`src/rtl/dmem_arbiter_if.sv`:
```
// rtl/dmem_arbiter_if.sv - request/response and RAM-port signal bundle for dmem_arbiter
//
// Groups the bus signals of dmem_arbiter. clk and rst are not part of the bundle.
//   c_*    : core load/store unit requester (req valid/ready, rsp valid/ready)
//   d_*    : DMA / program loader requester (same signal set as c_*)
//   m_*    : single RAM port (enables, address, data, size, sign mode, read data)
//   busy   : arbiter is in the middle of a transaction
// Modports:
//   slave  : the arbiter side
//   master : the environment side (requesters + RAM)
interface dmem_arbiter_if;
    logic        c_req_valid;
    logic        c_req_ready;
    logic        c_req_write;
    logic [31:0] c_req_addr;
    logic [31:0] c_req_wdata;
    logic [1:0]  c_req_size;
    logic        c_req_unsigned;
    logic        c_rsp_valid;
    logic        c_rsp_ready;
    logic [31:0] c_rsp_rdata;
    logic        c_rsp_err;

    logic        d_req_valid;
    logic        d_req_ready;
    logic        d_req_write;
    logic [31:0] d_req_addr;
    logic [31:0] d_req_wdata;
    logic [1:0]  d_req_size;
    logic        d_req_unsigned;
    logic        d_rsp_valid;
    logic        d_rsp_ready;
    logic [31:0] d_rsp_rdata;
    logic        d_rsp_err;

    logic        m_en_write;
    logic        m_en_read;
    logic [31:0] m_addr;
    logic [31:0] m_din;
    logic [1:0]  m_size;
    logic        m_unsigned;
    logic [31:0] m_dout;

    logic        busy;

    modport slave (
        input  c_req_valid, c_req_write, c_req_addr, c_req_wdata, c_req_size, c_req_unsigned,
        output c_req_ready,
        output c_rsp_valid, c_rsp_rdata, c_rsp_err,
        input  c_rsp_ready,
        input  d_req_valid, d_req_write, d_req_addr, d_req_wdata, d_req_size, d_req_unsigned,
        output d_req_ready,
        output d_rsp_valid, d_rsp_rdata, d_rsp_err,
        input  d_rsp_ready,
        output m_en_write, m_en_read, m_addr, m_din, m_size, m_unsigned,
        input  m_dout,
        output busy
    );

    modport master (
        output c_req_valid, c_req_write, c_req_addr, c_req_wdata, c_req_size, c_req_unsigned,
        input  c_req_ready,
        input  c_rsp_valid, c_rsp_rdata, c_rsp_err,
        output c_rsp_ready,
        output d_req_valid, d_req_write, d_req_addr, d_req_wdata, d_req_size, d_req_unsigned,
        input  d_req_ready,
        input  d_rsp_valid, d_rsp_rdata, d_rsp_err,
        output d_rsp_ready,
        input  m_en_write, m_en_read, m_addr, m_din, m_size, m_unsigned,
        output m_dout,
        input  busy
    );
endinterface

```
`src/rtl/dmem_arbiter.sv`:
```
// rtl/dmem_arbiter.sv - two-requester round-robin arbiter and sequencer for one data RAM port
//
// Ports:
//   clk  : clock, all state changes on the rising edge
//   rst  : asynchronous active-high reset
//   bus  : dmem_arbiter_if.slave - core (c_*) and DMA (d_*) request/response
//          handshakes, the RAM port (m_*) and the busy flag
// Parameters:
//   MEM_BYTES : addressable bytes; addresses at or above this return an error
//
// One transaction is outstanding at a time: IDLE -> ISSUE -> CAPTURE -> RESP,
// or IDLE -> RESP directly for a request that fails the alignment/range checks.
module dmem_arbiter #(
    parameter int MEM_BYTES = 4096
) (
    input  logic           clk,
    input  logic           rst,
    dmem_arbiter_if.slave  bus
);
    localparam logic [31:0] MEM_LIMIT = 32'(MEM_BYTES);

    typedef enum logic [1:0] {IDLE, ISSUE, CAPTURE, RESP} state_t;

    state_t      state;
    logic        last_grant_d;   // 1: DMA won the last grant, so the core wins the next tie
    logic        owner_d;        // owner of the transaction in flight
    logic        write_q;

    logic        c_rsp_valid_q, d_rsp_valid_q;
    logic        c_rsp_err_q,   d_rsp_err_q;
    logic [31:0] c_rsp_rdata_q, d_rsp_rdata_q;

    // The m_* registers double as the latched request: they are loaded at
    // acceptance and only held while in ISSUE, so they read 0 everywhere else.
    logic        m_en_write_q, m_en_read_q, m_unsigned_q;
    logic [31:0] m_addr_q, m_din_q;
    logic [1:0]  m_size_q;
    logic        busy_q;

    logic        grant_c, grant_d, accept, req_err, rsp_done;
    logic        sel_write, sel_unsigned;
    logic [31:0] sel_addr, sel_wdata;
    logic [1:0]  sel_size;

    always_comb begin
        grant_c = bus.c_req_valid && (!bus.d_req_valid || last_grant_d);
        grant_d = bus.d_req_valid && !grant_c;
        accept  = (state == IDLE) && (grant_c || grant_d);

        sel_write    = grant_d ? bus.d_req_write    : bus.c_req_write;
        sel_addr     = grant_d ? bus.d_req_addr     : bus.c_req_addr;
        sel_wdata    = grant_d ? bus.d_req_wdata    : bus.c_req_wdata;
        sel_size     = grant_d ? bus.d_req_size     : bus.c_req_size;
        sel_unsigned = grant_d ? bus.d_req_unsigned : bus.c_req_unsigned;

        req_err = (sel_size == 2'b11)
               || (sel_size == 2'b01 && sel_addr[0])
               || (sel_size == 2'b10 && sel_addr[1:0] != 2'b00)
               || (sel_addr >= MEM_LIMIT);

        rsp_done = owner_d ? (d_rsp_valid_q && bus.d_rsp_ready)
                           : (c_rsp_valid_q && bus.c_rsp_ready);
    end

    assign bus.c_req_ready = (state == IDLE) && grant_c;
    assign bus.d_req_ready = (state == IDLE) && grant_d;

    assign bus.c_rsp_valid = c_rsp_valid_q;
    assign bus.c_rsp_err   = c_rsp_err_q;
    assign bus.c_rsp_rdata = c_rsp_rdata_q;
    assign bus.d_rsp_valid = d_rsp_valid_q;
    assign bus.d_rsp_err   = d_rsp_err_q;
    assign bus.d_rsp_rdata = d_rsp_rdata_q;

    assign bus.m_en_write = m_en_write_q;
    assign bus.m_en_read  = m_en_read_q;
    assign bus.m_addr     = m_addr_q;
    assign bus.m_din      = m_din_q;
    assign bus.m_size     = m_size_q;
    assign bus.m_unsigned = m_unsigned_q;
    assign bus.busy       = busy_q;

    always_ff @(posedge clk or posedge rst) begin
        if (rst) begin
            state         <= IDLE;
            last_grant_d  <= 1'b1;
            owner_d       <= 1'b0;
            write_q       <= 1'b0;
            c_rsp_valid_q <= 1'b0;
            c_rsp_err_q   <= 1'b0;
            c_rsp_rdata_q <= '0;
            d_rsp_valid_q <= 1'b0;
            d_rsp_err_q   <= 1'b0;
            d_rsp_rdata_q <= '0;
            m_en_write_q  <= 1'b0;
            m_en_read_q   <= 1'b0;
            m_addr_q      <= '0;
            m_din_q       <= '0;
            m_size_q      <= '0;
            m_unsigned_q  <= 1'b0;
            busy_q        <= 1'b0;
        end else begin
            case (state)
                IDLE: begin
                    if (accept) begin
                        owner_d      <= grant_d;
                        last_grant_d <= grant_d;
                        write_q      <= sel_write;
                        busy_q       <= 1'b1;
                        if (req_err) begin
                            // Rejected requests never touch the RAM.
                            state <= RESP;
                            if (grant_d) begin
                                d_rsp_valid_q <= 1'b1;
                                d_rsp_err_q   <= 1'b1;
                                d_rsp_rdata_q <= '0;
                            end else begin
                                c_rsp_valid_q <= 1'b1;
                                c_rsp_err_q   <= 1'b1;
                                c_rsp_rdata_q <= '0;
                            end
                        end else begin
                            state        <= ISSUE;
                            m_en_write_q <= sel_write;
                            m_en_read_q  <= !sel_write;
                            m_addr_q     <= sel_addr;
                            m_din_q      <= sel_write ? sel_wdata : 32'h0;
                            m_size_q     <= sel_size;
                            m_unsigned_q <= sel_unsigned;
                        end
                    end
                end
                ISSUE: begin
                    state        <= CAPTURE;
                    m_en_write_q <= 1'b0;
                    m_en_read_q  <= 1'b0;
                    m_addr_q     <= '0;
                    m_din_q      <= '0;
                    m_size_q     <= '0;
                    m_unsigned_q <= 1'b0;
                end
                CAPTURE: begin
                    // The RAM registers its output, so m_dout is valid now.
                    state <= RESP;
                    if (owner_d) begin
                        d_rsp_valid_q <= 1'b1;
                        d_rsp_err_q   <= 1'b0;
                        d_rsp_rdata_q <= write_q ? 32'h0 : bus.m_dout;
                    end else begin
                        c_rsp_valid_q <= 1'b1;
                        c_rsp_err_q   <= 1'b0;
                        c_rsp_rdata_q <= write_q ? 32'h0 : bus.m_dout;
                    end
                end
                RESP: begin
                    if (rsp_done) begin
                        state         <= IDLE;
                        busy_q        <= 1'b0;
                        c_rsp_valid_q <= 1'b0;
                        c_rsp_err_q   <= 1'b0;
                        c_rsp_rdata_q <= '0;
                        d_rsp_valid_q <= 1'b0;
                        d_rsp_err_q   <= 1'b0;
                        d_rsp_rdata_q <= '0;
                    end
                end
                default: state <= IDLE;
            endcase
        end
    end
endmodule

```
`src/flat_wrapper.sv`:
```
// flat-port wrapper written by rule: the top's interface ports become plain ports
module dmem_arbiter_flat 
#(
    parameter int MEM_BYTES = 4096
)
  (clk, rst, bus_c_req_valid, bus_c_req_write, bus_c_req_addr, bus_c_req_wdata, bus_c_req_size, bus_c_req_unsigned, bus_c_req_ready, bus_c_rsp_valid, bus_c_rsp_rdata, bus_c_rsp_err, bus_c_rsp_ready, bus_d_req_valid, bus_d_req_write, bus_d_req_addr, bus_d_req_wdata, bus_d_req_size, bus_d_req_unsigned, bus_d_req_ready, bus_d_rsp_valid, bus_d_rsp_rdata, bus_d_rsp_err, bus_d_rsp_ready, bus_m_en_write, bus_m_en_read, bus_m_addr, bus_m_din, bus_m_size, bus_m_unsigned, bus_m_dout, bus_busy);
  dmem_arbiter_if bus_i ();
  input  logic clk;
  input  logic rst;
  input wire logic [$bits(bus_i.c_req_valid)-1:0] bus_c_req_valid;
  input wire logic [$bits(bus_i.c_req_write)-1:0] bus_c_req_write;
  input wire logic [$bits(bus_i.c_req_addr)-1:0] bus_c_req_addr;
  input wire logic [$bits(bus_i.c_req_wdata)-1:0] bus_c_req_wdata;
  input wire logic [$bits(bus_i.c_req_size)-1:0] bus_c_req_size;
  input wire logic [$bits(bus_i.c_req_unsigned)-1:0] bus_c_req_unsigned;
  output wire logic [$bits(bus_i.c_req_ready)-1:0] bus_c_req_ready;
  output wire logic [$bits(bus_i.c_rsp_valid)-1:0] bus_c_rsp_valid;
  output wire logic [$bits(bus_i.c_rsp_rdata)-1:0] bus_c_rsp_rdata;
  output wire logic [$bits(bus_i.c_rsp_err)-1:0] bus_c_rsp_err;
  input wire logic [$bits(bus_i.c_rsp_ready)-1:0] bus_c_rsp_ready;
  input wire logic [$bits(bus_i.d_req_valid)-1:0] bus_d_req_valid;
  input wire logic [$bits(bus_i.d_req_write)-1:0] bus_d_req_write;
  input wire logic [$bits(bus_i.d_req_addr)-1:0] bus_d_req_addr;
  input wire logic [$bits(bus_i.d_req_wdata)-1:0] bus_d_req_wdata;
  input wire logic [$bits(bus_i.d_req_size)-1:0] bus_d_req_size;
  input wire logic [$bits(bus_i.d_req_unsigned)-1:0] bus_d_req_unsigned;
  output wire logic [$bits(bus_i.d_req_ready)-1:0] bus_d_req_ready;
  output wire logic [$bits(bus_i.d_rsp_valid)-1:0] bus_d_rsp_valid;
  output wire logic [$bits(bus_i.d_rsp_rdata)-1:0] bus_d_rsp_rdata;
  output wire logic [$bits(bus_i.d_rsp_err)-1:0] bus_d_rsp_err;
  input wire logic [$bits(bus_i.d_rsp_ready)-1:0] bus_d_rsp_ready;
  output wire logic [$bits(bus_i.m_en_write)-1:0] bus_m_en_write;
  output wire logic [$bits(bus_i.m_en_read)-1:0] bus_m_en_read;
  output wire logic [$bits(bus_i.m_addr)-1:0] bus_m_addr;
  output wire logic [$bits(bus_i.m_din)-1:0] bus_m_din;
  output wire logic [$bits(bus_i.m_size)-1:0] bus_m_size;
  output wire logic [$bits(bus_i.m_unsigned)-1:0] bus_m_unsigned;
  input wire logic [$bits(bus_i.m_dout)-1:0] bus_m_dout;
  output wire logic [$bits(bus_i.busy)-1:0] bus_busy;
  assign bus_i.c_req_valid = bus_c_req_valid;
  assign bus_i.c_req_write = bus_c_req_write;
  assign bus_i.c_req_addr = bus_c_req_addr;
  assign bus_i.c_req_wdata = bus_c_req_wdata;
  assign bus_i.c_req_size = bus_c_req_size;
  assign bus_i.c_req_unsigned = bus_c_req_unsigned;
  assign bus_c_req_ready = bus_i.c_req_ready;
  assign bus_c_rsp_valid = bus_i.c_rsp_valid;
  assign bus_c_rsp_rdata = bus_i.c_rsp_rdata;
  assign bus_c_rsp_err = bus_i.c_rsp_err;
  assign bus_i.c_rsp_ready = bus_c_rsp_ready;
  assign bus_i.d_req_valid = bus_d_req_valid;
  assign bus_i.d_req_write = bus_d_req_write;
  assign bus_i.d_req_addr = bus_d_req_addr;
  assign bus_i.d_req_wdata = bus_d_req_wdata;
  assign bus_i.d_req_size = bus_d_req_size;
  assign bus_i.d_req_unsigned = bus_d_req_unsigned;
  assign bus_d_req_ready = bus_i.d_req_ready;
  assign bus_d_rsp_valid = bus_i.d_rsp_valid;
  assign bus_d_rsp_rdata = bus_i.d_rsp_rdata;
  assign bus_d_rsp_err = bus_i.d_rsp_err;
  assign bus_i.d_rsp_ready = bus_d_rsp_ready;
  assign bus_m_en_write = bus_i.m_en_write;
  assign bus_m_en_read = bus_i.m_en_read;
  assign bus_m_addr = bus_i.m_addr;
  assign bus_m_din = bus_i.m_din;
  assign bus_m_size = bus_i.m_size;
  assign bus_m_unsigned = bus_i.m_unsigned;
  assign bus_i.m_dout = bus_m_dout;
  assign bus_busy = bus_i.busy;
  dmem_arbiter #(.MEM_BYTES(MEM_BYTES)) u_core (.clk(clk), .rst(rst), .bus(bus_i));
endmodule
```
`config.mk`:
```
export PLATFORM = ihp-sg13g2
export DESIGN_NAME = dmem_arbiter_flat
export DESIGN_NICKNAME = d
export VERILOG_FILES = /design/src/rtl/dmem_arbiter_if.sv /design/src/rtl/dmem_arbiter.sv /design/src/flat_wrapper.sv
export SDC_FILE = /design/constraint.sdc
export NUM_CORES = 1
export LEC_CHECK = 0
export BUFFER_PORTS_ARGS = -buffer_cell sg13g2_buf_4
export CORE_MARGIN = 20
export CORE_UTILIZATION = 35
export DETAILED_ROUTE_END_ITERATION = 16
export PLACE_DENSITY = 0.63
export SLEW_MARGIN = 20
export SYNTH_ARGS = -nofsm -noshare
export SYNTH_HDL_FRONTEND = slang
export SYNTH_SLANG_ARGS = --single-unit
```
`constraint.sdc`:
```
create_clock -name clk -period 4.18 [get_ports clk]
set_input_delay 0.836 -clock clk [delete_from_list [all_inputs] [get_ports clk]]
set_output_delay 0.836 -clock clk [all_outputs]
set_load 0.05 [all_outputs]
```
==> results.tsv, run 1 <==
metric	value	unit
syn_area	12800	µm²
yosysTopAreaCell	dfrbpq_1	
powerDensity	276	nW/µm²
place_ws	1.46	ns
power	0.00519	W
antenna_found_initial	0	
hp-class	register to register	
dpl.hpwl	28200	µm
final_area	18800	µm²
cts_tree	done	
synth_area_leaders	dfrbpq_1, mux2_1, and2_1, nand2_1, a21o_1	
portBuffers	313	
grt_usage	8.38	%
grt_pass1_wl	50200	µm
route.detailed.drc	0	
finalSetupTns	0	ns
fmax	428	MHz
violations	max-fanout violations	
yosys_warnings	1	
fin_ws	1.85	ns
grt_max_degree	17	
via_per_inst	5.52	
drt-total-wl	34000	µm
antenna_left	0	
fanout_violations	1	
hold_viol	0	
end_kind	output port	
ys_ff_latch	143	
synth_common_cells	dfrbpq_1, and2_1, nand2_1, mux2_1, o21ai_1	
drive_above_1_share	35.1	%
synth_top_area_share	54.6	%
synth_fp_nets	832	
drv_cap	0	
die_h	231	µm
dr.pass1.iters	4	
diodes	0	
dr.first_iter.drc_count	210	
synth_cell_type_count	30	
numCtsBuffers	49	
grt_pass1_vias	6640	
relSlewSlack	83.3	%
ios	314	
critPathRequiredTime	3.34	ns
irDropWorstVdd	5.45	mV
grt.overflow.total	0	
nWellTaps	0	
grt_setup_unrepaired	false	
finalMaxSlewViolations	0	
leakage	1210	nW
initial_utilization	36.3	%
num_vias	5877	
finalCritPeriodShare	55.8	%
skew	0.00855	ns
clk_latency	0.37	ns
synth-main-ff-cell	dfrbpq_1	
holdWs	0.279	ns
crit_arrival	1.50	ns
place.gp.congestion	0.627	
clk_pin_slew	0.03	ns
yosysSeqAreaShare	54.6	%
row_count	49	
outcome	finished, violations left	
syn2layout_area_growth	46.7	%
min_period	2.33	ns
ctsRootBufferMaster	buf_8	
die_area	53600	µm²
worstSetupPathType	input port to output port	
cts_resized	0	
worst_pin_slew	0.419	ns
clockBufferDepth	3	
synthCells	658	
setup_viol	0	
path_max_fanout	7	
synthMostInstantiatedCell	dfrbpq_1	
place_area	17200	µm²
nets	1225	
die_width	231	µm
cts_hold_buf	0	
cts_max_level	5	
cts.sinks	143	
cp-start-kind	input port	
avgSynthCellArea	19.5	µm²
core-area	35400	µm²
wire_per_inst	32.0	µm
postCtsSetupRepairBufs	0	
==> critical path, stage by stage <==
cell	delay, ns
buf_4	0.07
nor2b_2	0.10
nor2_2	0.14
and2_1	0.19
buf_4	0.17
==> report_power, final <==
| part | switching [W] | total, W | internal, W |
|---|---|---|---|
| logic | 0.000782 | 0.00129 | 0.000505 |
| clock network | 0.000495 | 0.00164 | 0.00114 |
| registers | 0.0000886 | 0.00226 | 0.00217 |
| total | 0.00137 | 0.00519 | 0.00382 |
==> worst paths after layout <==
path                                            start                    endpoint  slack (ns)  depth (start not counted)
worst max-delay path                  bus_c_req_valid             bus_d_req_ready        1.85                          5
worst min-delay path            u_core.bus.m_addr[17]       u_core.bus.m_addr[17]        0.28                          1
worst max register to register    u_core.last_grant_d        u_core.bus.m_din[24]        2.20                         10
worst min register to register  u_core.bus.m_addr[17]       u_core.bus.m_addr[17]        0.28                          1
max in group asynchronous                         rst  u_core.bus.c_rsp_rdata[17]        2.36                          6
min in group asynchronous                         rst   u_core.bus.c_rsp_rdata[5]        0.78                          2
==> kinds of logic (layout without fill, tap and decap cells) <==
kind of cell    count (synthesis)  in the layout  synth area share [%]
flops                         143            143                  54.6
compound gates                 96             96                  7.86
mux                            88             88                  12.4
buf+inv                        60            466                  5.95
simple gates                  271            271                  19.1
==> area by class of cell <==
class                      count  area, µm²
sequential                   143       7010
clock inverter                15       81.6
multi-input combinational    455       5060
fill                        1945      16600
inverter                       9       49.0
timing repair buffer         393       5120
clock buffer                  49       1500
==> registers in the layout, indices dropped and copies added (netlist names) <==
signal                  flops
u_core.bus.c_rsp_rdata     32
u_core.bus.d_rsp_rdata     32
u_core.bus.m_addr          32
u_core.bus.m_din           32
u_core.bus.m_size           2
u_core.state                2
u_core.bus.busy             1
u_core.bus.c_rsp_err        1
u_core.bus.c_rsp_valid      1
u_core.bus.d_rsp_err        1
u_core.bus.d_rsp_valid      1
u_core.bus.m_en_read        1
u_core.bus.m_en_write       1
u_core.bus.m_unsigned       1
u_core.last_grant_d         1
u_core.owner_d              1
u_core.write_q              1
==> placed cells by master (no fill, tap or decap), drive strengths merged, types with 4 or more instances in the layout <==
cell    Yosys  final
dfrbpq    143    143
a21o       35     35
and2      117    117
inv         9     24
a21oi      19     19
nand3       6      6
buf        51    442
mux2       88     88
and3       21     21
nor4       10     10
nand2      90     90
nor3        4      4
o21ai      40     40
nor2       11     11
==> layer usage <==
layer   up-vias  wire length, µm  track usage (%)
Metal1     3122                -                -
Metal2     2708            17100             19.3
Metal5        -                9                0
Metal3       43            16800             14.7
Metal4        4              170                0
==> through the flow <==
step | util, % | instances
finish | 53.2 | 1064
CTS | 53.2 | 1064
floorplan | - | 658
detailed placement | 48.7 | 1000
global placement | 48.7 | 1000
global route | 53.2 | 1064
Note: power is estimated with default switching activity, not from simulation.
==> inputs of run 2 (changes only) <==
clock period = 2.2 ns   (was 4.18 ns; I/O delays follow)
==> results.tsv, run 2 (synthesis results as in run 1) <==
metric	value	unit	change
syn2layout_area_growth	47.6	%	was 46.7%
portBuffers	313		unchanged
violations	max-fanout violations		unchanged
outcome	finished, violations left		unchanged
stdcell_count	1073		was 1064
via_per_inst	5.45		was 5.52
clockBufferDepth	3		unchanged
finalMaxSlewViolations	0		unchanged
layout_commonest_cell	buf_4		unchanged
cts_hold_buf	0		unchanged
end_kind	output port		unchanged
skew	0.0263	ns	was 0.00855 ns
die_h	231	µm	unchanged
antenna_left	0		unchanged
grt_max_degree	17		unchanged
reg2reg_from	u_core.last_grant_d		unchanged
hold_viol	0		unchanged
irDropWorstVdd	12.9	mV	was 5.45 mV
initial_utilization	36.3	%	unchanged
worst_pin_slew	0.316	ns	was 0.419 ns
fmax	595	MHz	
nWellTaps	0		unchanged
row_count	49		unchanged
nets	1234		was 1225
p_int	0.00729	W	was 0.00382 W
grt.overflow.total	0		unchanged
p_sw_share	26.3	%	about the same
critPathRequiredTime	1.76	ns	was 3.34 ns
cts_resized	0		unchanged
dr.pass1.iters	4		unchanged
clk_latency	0.38	ns	was 0.37 ns
path_max_fanout	7		unchanged
core-area	35400	µm²	unchanged
fanout_violations	1		unchanged
grt_setup_unrepaired	false		unchanged
route.detailed.drc	0		unchanged
cts_tree	done		unchanged
diodes	0		unchanged
relSlewSlack	87.4	%	was 83.3%
final_cell_mix	buf_4, dfrbpq_1, and2_1		unchanged
finalCritPeriodShare	76.4	%	
drive_above_1_share	36.0	%	was 35.1%
postCtsSetupRepairBufs	0		unchanged
hp-class	input port to register		was register to register
dp_cells	1009		was 1000
ctsRootBufferMaster	buf_8		unchanged
leakage	1200	nW	was 1210 nW
die_width	231	µm	unchanged
clkPwrFrac	31.6	%	about the same
place.gp.congestion	0.625		was 0.627
holdWs	0.226	ns	was 0.279 ns
die_area	53600	µm²	unchanged
grt_usage	8.48	%	was 8.38%
finalSetupTns	0	ns	unchanged
wire_per_inst	32.0	µm	about the same
numCtsBuffers	49		unchanged
min_period	1.68	ns	
p_sw	0.00260	W	was 0.00137 W
num_vias	5852		was 5877
ios	314		unchanged
setup_viol	0		unchanged
worstSetupPathType	register to output port		was input port to output port
dpl.hpwl	28800	µm	was 28200 µm
wl_metal3	16800	µm	about the same
drt-total-wl	34300	µm	was 34000 µm
seqPwrFrac	43.4	%	was 43.6%
grt_pass1_wl	50600	µm	was 50200 µm
metal2_length	17400	µm	was 17100 µm
drv_cap	0		unchanged
crit_arrival	1.24	ns	was 1.50 ns
comb_power_share	25.0	%	was 24.8%
wl_metal4	149	µm	was 170 µm
powerDensity	522	nW/µm²	was 276 nW/µm²
grt_pass1_vias	6602		was 6640
cp-start-kind	register		was input port
cts.sinks	143		unchanged
dr.first_iter.drc_count	196		was 210
clk_pin_slew	0.03	ns	about the same
startpoint	u_core.last_grant_d		was bus_c_req_valid
antenna_found_initial	0		unchanged
cts_max_level	5		unchanged
min_from	bus_m_dout[0]		was u_core.bus.m_addr[17]
power	0.00989	W	was 0.00519 W
## run 2: final timing paths
path / endpoint / slack [ns] / cells after the start
setup / recovery: bus_c_req_ready / 0.52 / 5
hold / removal: u_core.bus.c_rsp_rdata[0] / 0.23 / 3
setup reg to reg: u_core.bus.m_din[0] / 0.67 / 7
hold reg to reg: u_core.bus.m_addr[17] / 0.28 / 1
max in group asynchronous: u_core.bus.m_din[31] / 1.29 / 4
min in group asynchronous: u_core.bus.m_din[13] / 0.36 / 2
## run 2: layer usage
layer / up-vias / global-route usage (%) / share of wire (%)
Metal4: 0 / 0.0244 / 0.43
Metal1: 3141 / - / -
Metal3: 36 / 14.8 / 49
Metal5: - / 0 / 0
Metal2: 2675 / 19.6 / 51
## run 2: layout make-up
class	count	area (µm²)
Clock buffer	49	1500
Clock inverter	15	81.6
Fill cell	1945	16400
Inverter	9	50.8
Multi-Input combinational cell	455	5060
Sequential cell	143	7010
Timing Repair Buffer	402	5240
## run 2: worst max-delay path, cell delays in order, from the launching register on
cell	delay [ns]
dfrbpq_1	0.22
nor2b_2	0.07
nor2_2	0.17
buf_1	0.20
nor2_1	0.09
buf_4	0.12
## run 2: power groups by stage
| stage | clock network (W) | registers (W) | logic, W |
|---|---|---|---|
| finish | 0.00312 | 0.00429 | 0.00247 |
| global route | 0.00330 | 0.00433 | 0.00268 |
| CTS | 0.00315 | 0.00430 | 0.00252 |
| detailed placement | 0 | 0.00433 | 0.00250 |
| global placement | 0 | 0.00432 | 0.00250 |
| floorplan | 0 | 0.00484 | 0.000935 |
## run 2: stage by stage
stage          setup WS, ns  util, %  cell area (µm²)
6_report              0.519     53.5            18900
5_1_grt               0.380     53.5            18900
4_1_cts               0.466     53.5            18900
3_5_place_dp          0.224     49.0            17400
3_3_place_gp          0.259     49.0            17400
2_1_floorplan         0.306        -            12800
==> inputs of run 3 (changes only) <==
ABC_AREA = 1   (was default)
PLACE_DENSITY = 0.64   (was 0.63)
clock period = 1.5 ns   (was 2.2 ns; I/O delays follow)
==> results.tsv, run 3 <==
metric	value	unit	change
cp-start-kind	register		unchanged
max_stage_delay	0.19	ns	was 0.22 ns
cts.sinks	143		unchanged
synth_common_cells	nand2_1, dfrbpq_1, nand3_1, nor2b_1, nand4_1		was dfrbpq_1, and2_1, nand2_1, mux2_1, o21ai_1
die_area	56200	µm²	was 53600 µm²
wl_metal3	18600	µm	was 16800 µm
powerDensity	1060	nW/µm²	was 522 nW/µm²
die_h	237	µm	was 231 µm
diodes	0		unchanged
critPathRequiredTime	1.75	ns	was 1.76 ns
dp_cells	1316		was 1009
startpoint	u_core.last_grant_d		unchanged
synth-main-ff-cell	dfrbpq_1		unchanged
crit_arrival	1.95	ns	was 1.24 ns
fmax	588	MHz	
setup_viol	138		was 0
numCtsBuffers	49		unchanged
dr.first_iter.drc_count	312		was 196
finalMaxSlewViolations	0		unchanged
dpl.hpwl	31600	µm	was 28800 µm
multi_input_area	5890	µm²	was 5060 µm²
worst_pin_slew	0.290	ns	was 0.316 ns
ctsRootBufferMaster	buf_8		unchanged
min_period	1.70	ns	
drt-total-wl	39700	µm	was 34300 µm
antenna_left	0		unchanged
clk_pin_slew	0.03	ns	about the same
fin_ws	-0.200	ns	was 0.519 ns
drive_above_1_share	43.6	%	was 36.0%
clockBufferDepth	3		unchanged
synth_fp_nets	1071		was 832
register_area	7010	µm²	about the same
worstSetupPathType	register to register		was register to output port
relSlewSlack	88.4	%	was 87.4%
ys_ff_latch	143		unchanged
grt_pass1_wl	58200	µm	was 50600 µm
cts_max_level	5		unchanged
fanout_violations	1		unchanged
grt_max_degree	17		unchanged
irDropWorstVdd	19.4	mV	was 12.9 mV
metal2_length	20800	µm	was 17400 µm
yosysSeqAreaShare	51.5	%	was 54.6%
synth_top_area_share	51.5	%	was 54.6%
initial_utilization	35.8	%	was 36.3%
drv_cap	0		unchanged
place_area	18900	µm²	was 17400 µm²
synthCells	897		was 658
cts_tree	done		unchanged
nets	1561		was 1234
wire_per_inst	28.3	µm	was 32.0 µm
leakage	1200	nW	about the same
antenna_found_initial	0		unchanged
wl_metal4	307	µm	was 149 µm
yosysTopAreaCell	dfrbpq_1		unchanged
final_area	22100	µm²	was 18900 µm²
core-area	37900	µm²	was 35400 µm²
path_cells	inv_2, a21oi_2, buf_2, buf_8, buf_1, o21ai_1, nand2_1, nor2_2, nand2_2, nor2_2, nand2_2, nand2_2, nand3_1, buf_4, buf_16, buf_2, nand2_1, nand2_1		was nor2b_2, nor2_2, buf_1, nor2_1, buf_4
grt_pass1_vias	7968		was 6602
crit_slowest_cell	dfrbpq_2		was dfrbpq_1
stdcell_count	1400		was 1073
num_vias	7449		was 5852
nWellTaps	0		unchanged
clk_latency	0.37	ns	was 0.38 ns
die_width	237	µm	was 231 µm
dr.pass1.iters	4		unchanged
syn2layout_area_growth	62.4	%	was 47.6%
portBuffers	313		unchanged
ios	314		unchanged
hold_viol	0		unchanged
grt.overflow.total	0		unchanged
synthMostInstantiatedCell	nand2_1		was dfrbpq_1
final_cell_mix	buf_4, nand2_1, dfrbpq_1		was buf_4, dfrbpq_1, and2_1
synth_cell_type_count	25		was 30
fill_cells	2042		was 1945
route.detailed.drc	0		unchanged
via_per_inst	5.32		was 5.45
place.gp.congestion	0.609		was 0.625
power	0.0233	W	was 0.00989 W
violations	max-fanout violations, negative setup slack		was max-fanout violations
yosys_warnings	1		unchanged
place_ws	-0.437	ns	was 0.224 ns
hp-class	input port to async pin		was input port to register
reg2reg_from	u_core.last_grant_d		unchanged
grt_setup_unrepaired	true		was false
layout_commonest_cell	buf_4		unchanged
grt_usage	9.15	%	was 8.48%
outcome	finished, violations left		unchanged
path_max_fanout	8		was 7
skew	0.00447	ns	was 0.0263 ns
synth_area_leaders	dfrbpq_1, nand2_1, nand3_1, nand4_1, nor2b_1		was dfrbpq_1, mux2_1, and2_1, nand2_1, a21o_1
avgSynthCellArea	15.2	µm²	was 19.5 µm²
holdWs	0.155	ns	was 0.226 ns
end_kind	register		was output port
row_count	51		was 49
finalCritPeriodShare	113	%	
syn_area	13600	µm²	was 12800 µm²
==> run 3: changes by cell type after synthesis, sizes merged, moves of 29 or more <==
cell	before	now
nand2	90	340
and2	117	2
mux2	88	0
a21o	35	0
nand3	6	71
nor2b	3	53
nand4	0	50
a21oi	19	48
nand2b	3	39
==> run 3: cell type report <==
| class | count | share of cell area (%) |
|---|---|---|
| clock buffer | 49 | 6.81 |
| inverter | 31 | 0.912 |
| sequential | 143 | 31.7 |
| multi-input combinational | 649 | 26.7 |
| timing repair buffer | 513 | 33.5 |
| clock inverter | 15 | 0.370 |
==> run 3: worst max-delay path: cells and delay by family, from the launching register on <==
kind,cells,cell delay (ns)
buffers and inverters,7,0.59
AND/OR/NAND/NOR,9,0.61
AO/OA/AOI/OAI,2,0.20
flip-flops,1,0.19
==> run 3: power by group <==
| group | internal [W] | switching [W] | total [W] |
|---|---|---|---|
| Combinational | 0.00510 | 0.00590 | 0.0110 |
| Sequential | 0.00709 | 0.000614 | 0.00771 |
| Clock | 0.00319 | 0.00141 | 0.00460 |
==> run 3: final timing paths <==
kind                                         endpoint  slack [ns]  depth (start not counted)
setup reg to reg                  u_core.bus.m_din[4]       -0.20                         18
min in group clk           u_core.bus.d_rsp_rdata[26]        0.18                          4
hold reg to reg                 u_core.bus.m_addr[27]        0.27                          1
setup / recovery                  u_core.bus.m_din[4]       -0.20                         18
hold / removal             u_core.bus.c_rsp_rdata[17]        0.15                          2
max in group asynchronous       u_core.bus.m_addr[30]        0.83                          4
==> run 3: routing by layer <==
layer	share of wire (%)	vias to the layer above	global-route usage, %
Metal3	47	60	15.5
Metal4	0.77	2	0.0781
Metal2	52	3360	21.6
Metal1	-	4027	-
Metal5	0.015	-	0
==> run 3: kinds of logic (layout without fill, tap and decap cells) <==
| group | Yosys count | after routing | share of synthesized area [%] |
|---|---|---|---|
| AND/OR/NAND/NOR | 573 | 573 | 35.1 |
| flip-flops | 143 | 143 | 51.5 |
| buffers and inverters | 105 | 608 | 8.16 |
| AO/OA/AOI/OAI | 76 | 76 | 5.17 |
==> run 3: timing repair <==
action                                  in CTS  in global routing
endpoints found under the setup margin     138                138
hold buffers                                 0                  0
pin swaps                                   17                 17
resized for setup                          105                104
cloned                                       0                  0
setup buffers                               12                  8
endpoints found under the hold margin        0                  0
==> run 3: per-stage QoR <==
step,setup TNS (ns),utilization (%)
5_1_grt,-44.27,58.2
3_5_place_dp,-46.80,49.9
3_3_place_gp,-40.45,49.9
6_report,-23.86,58.2
2_1_floorplan,-4.75,-
4_1_cts,-15.64,56.2
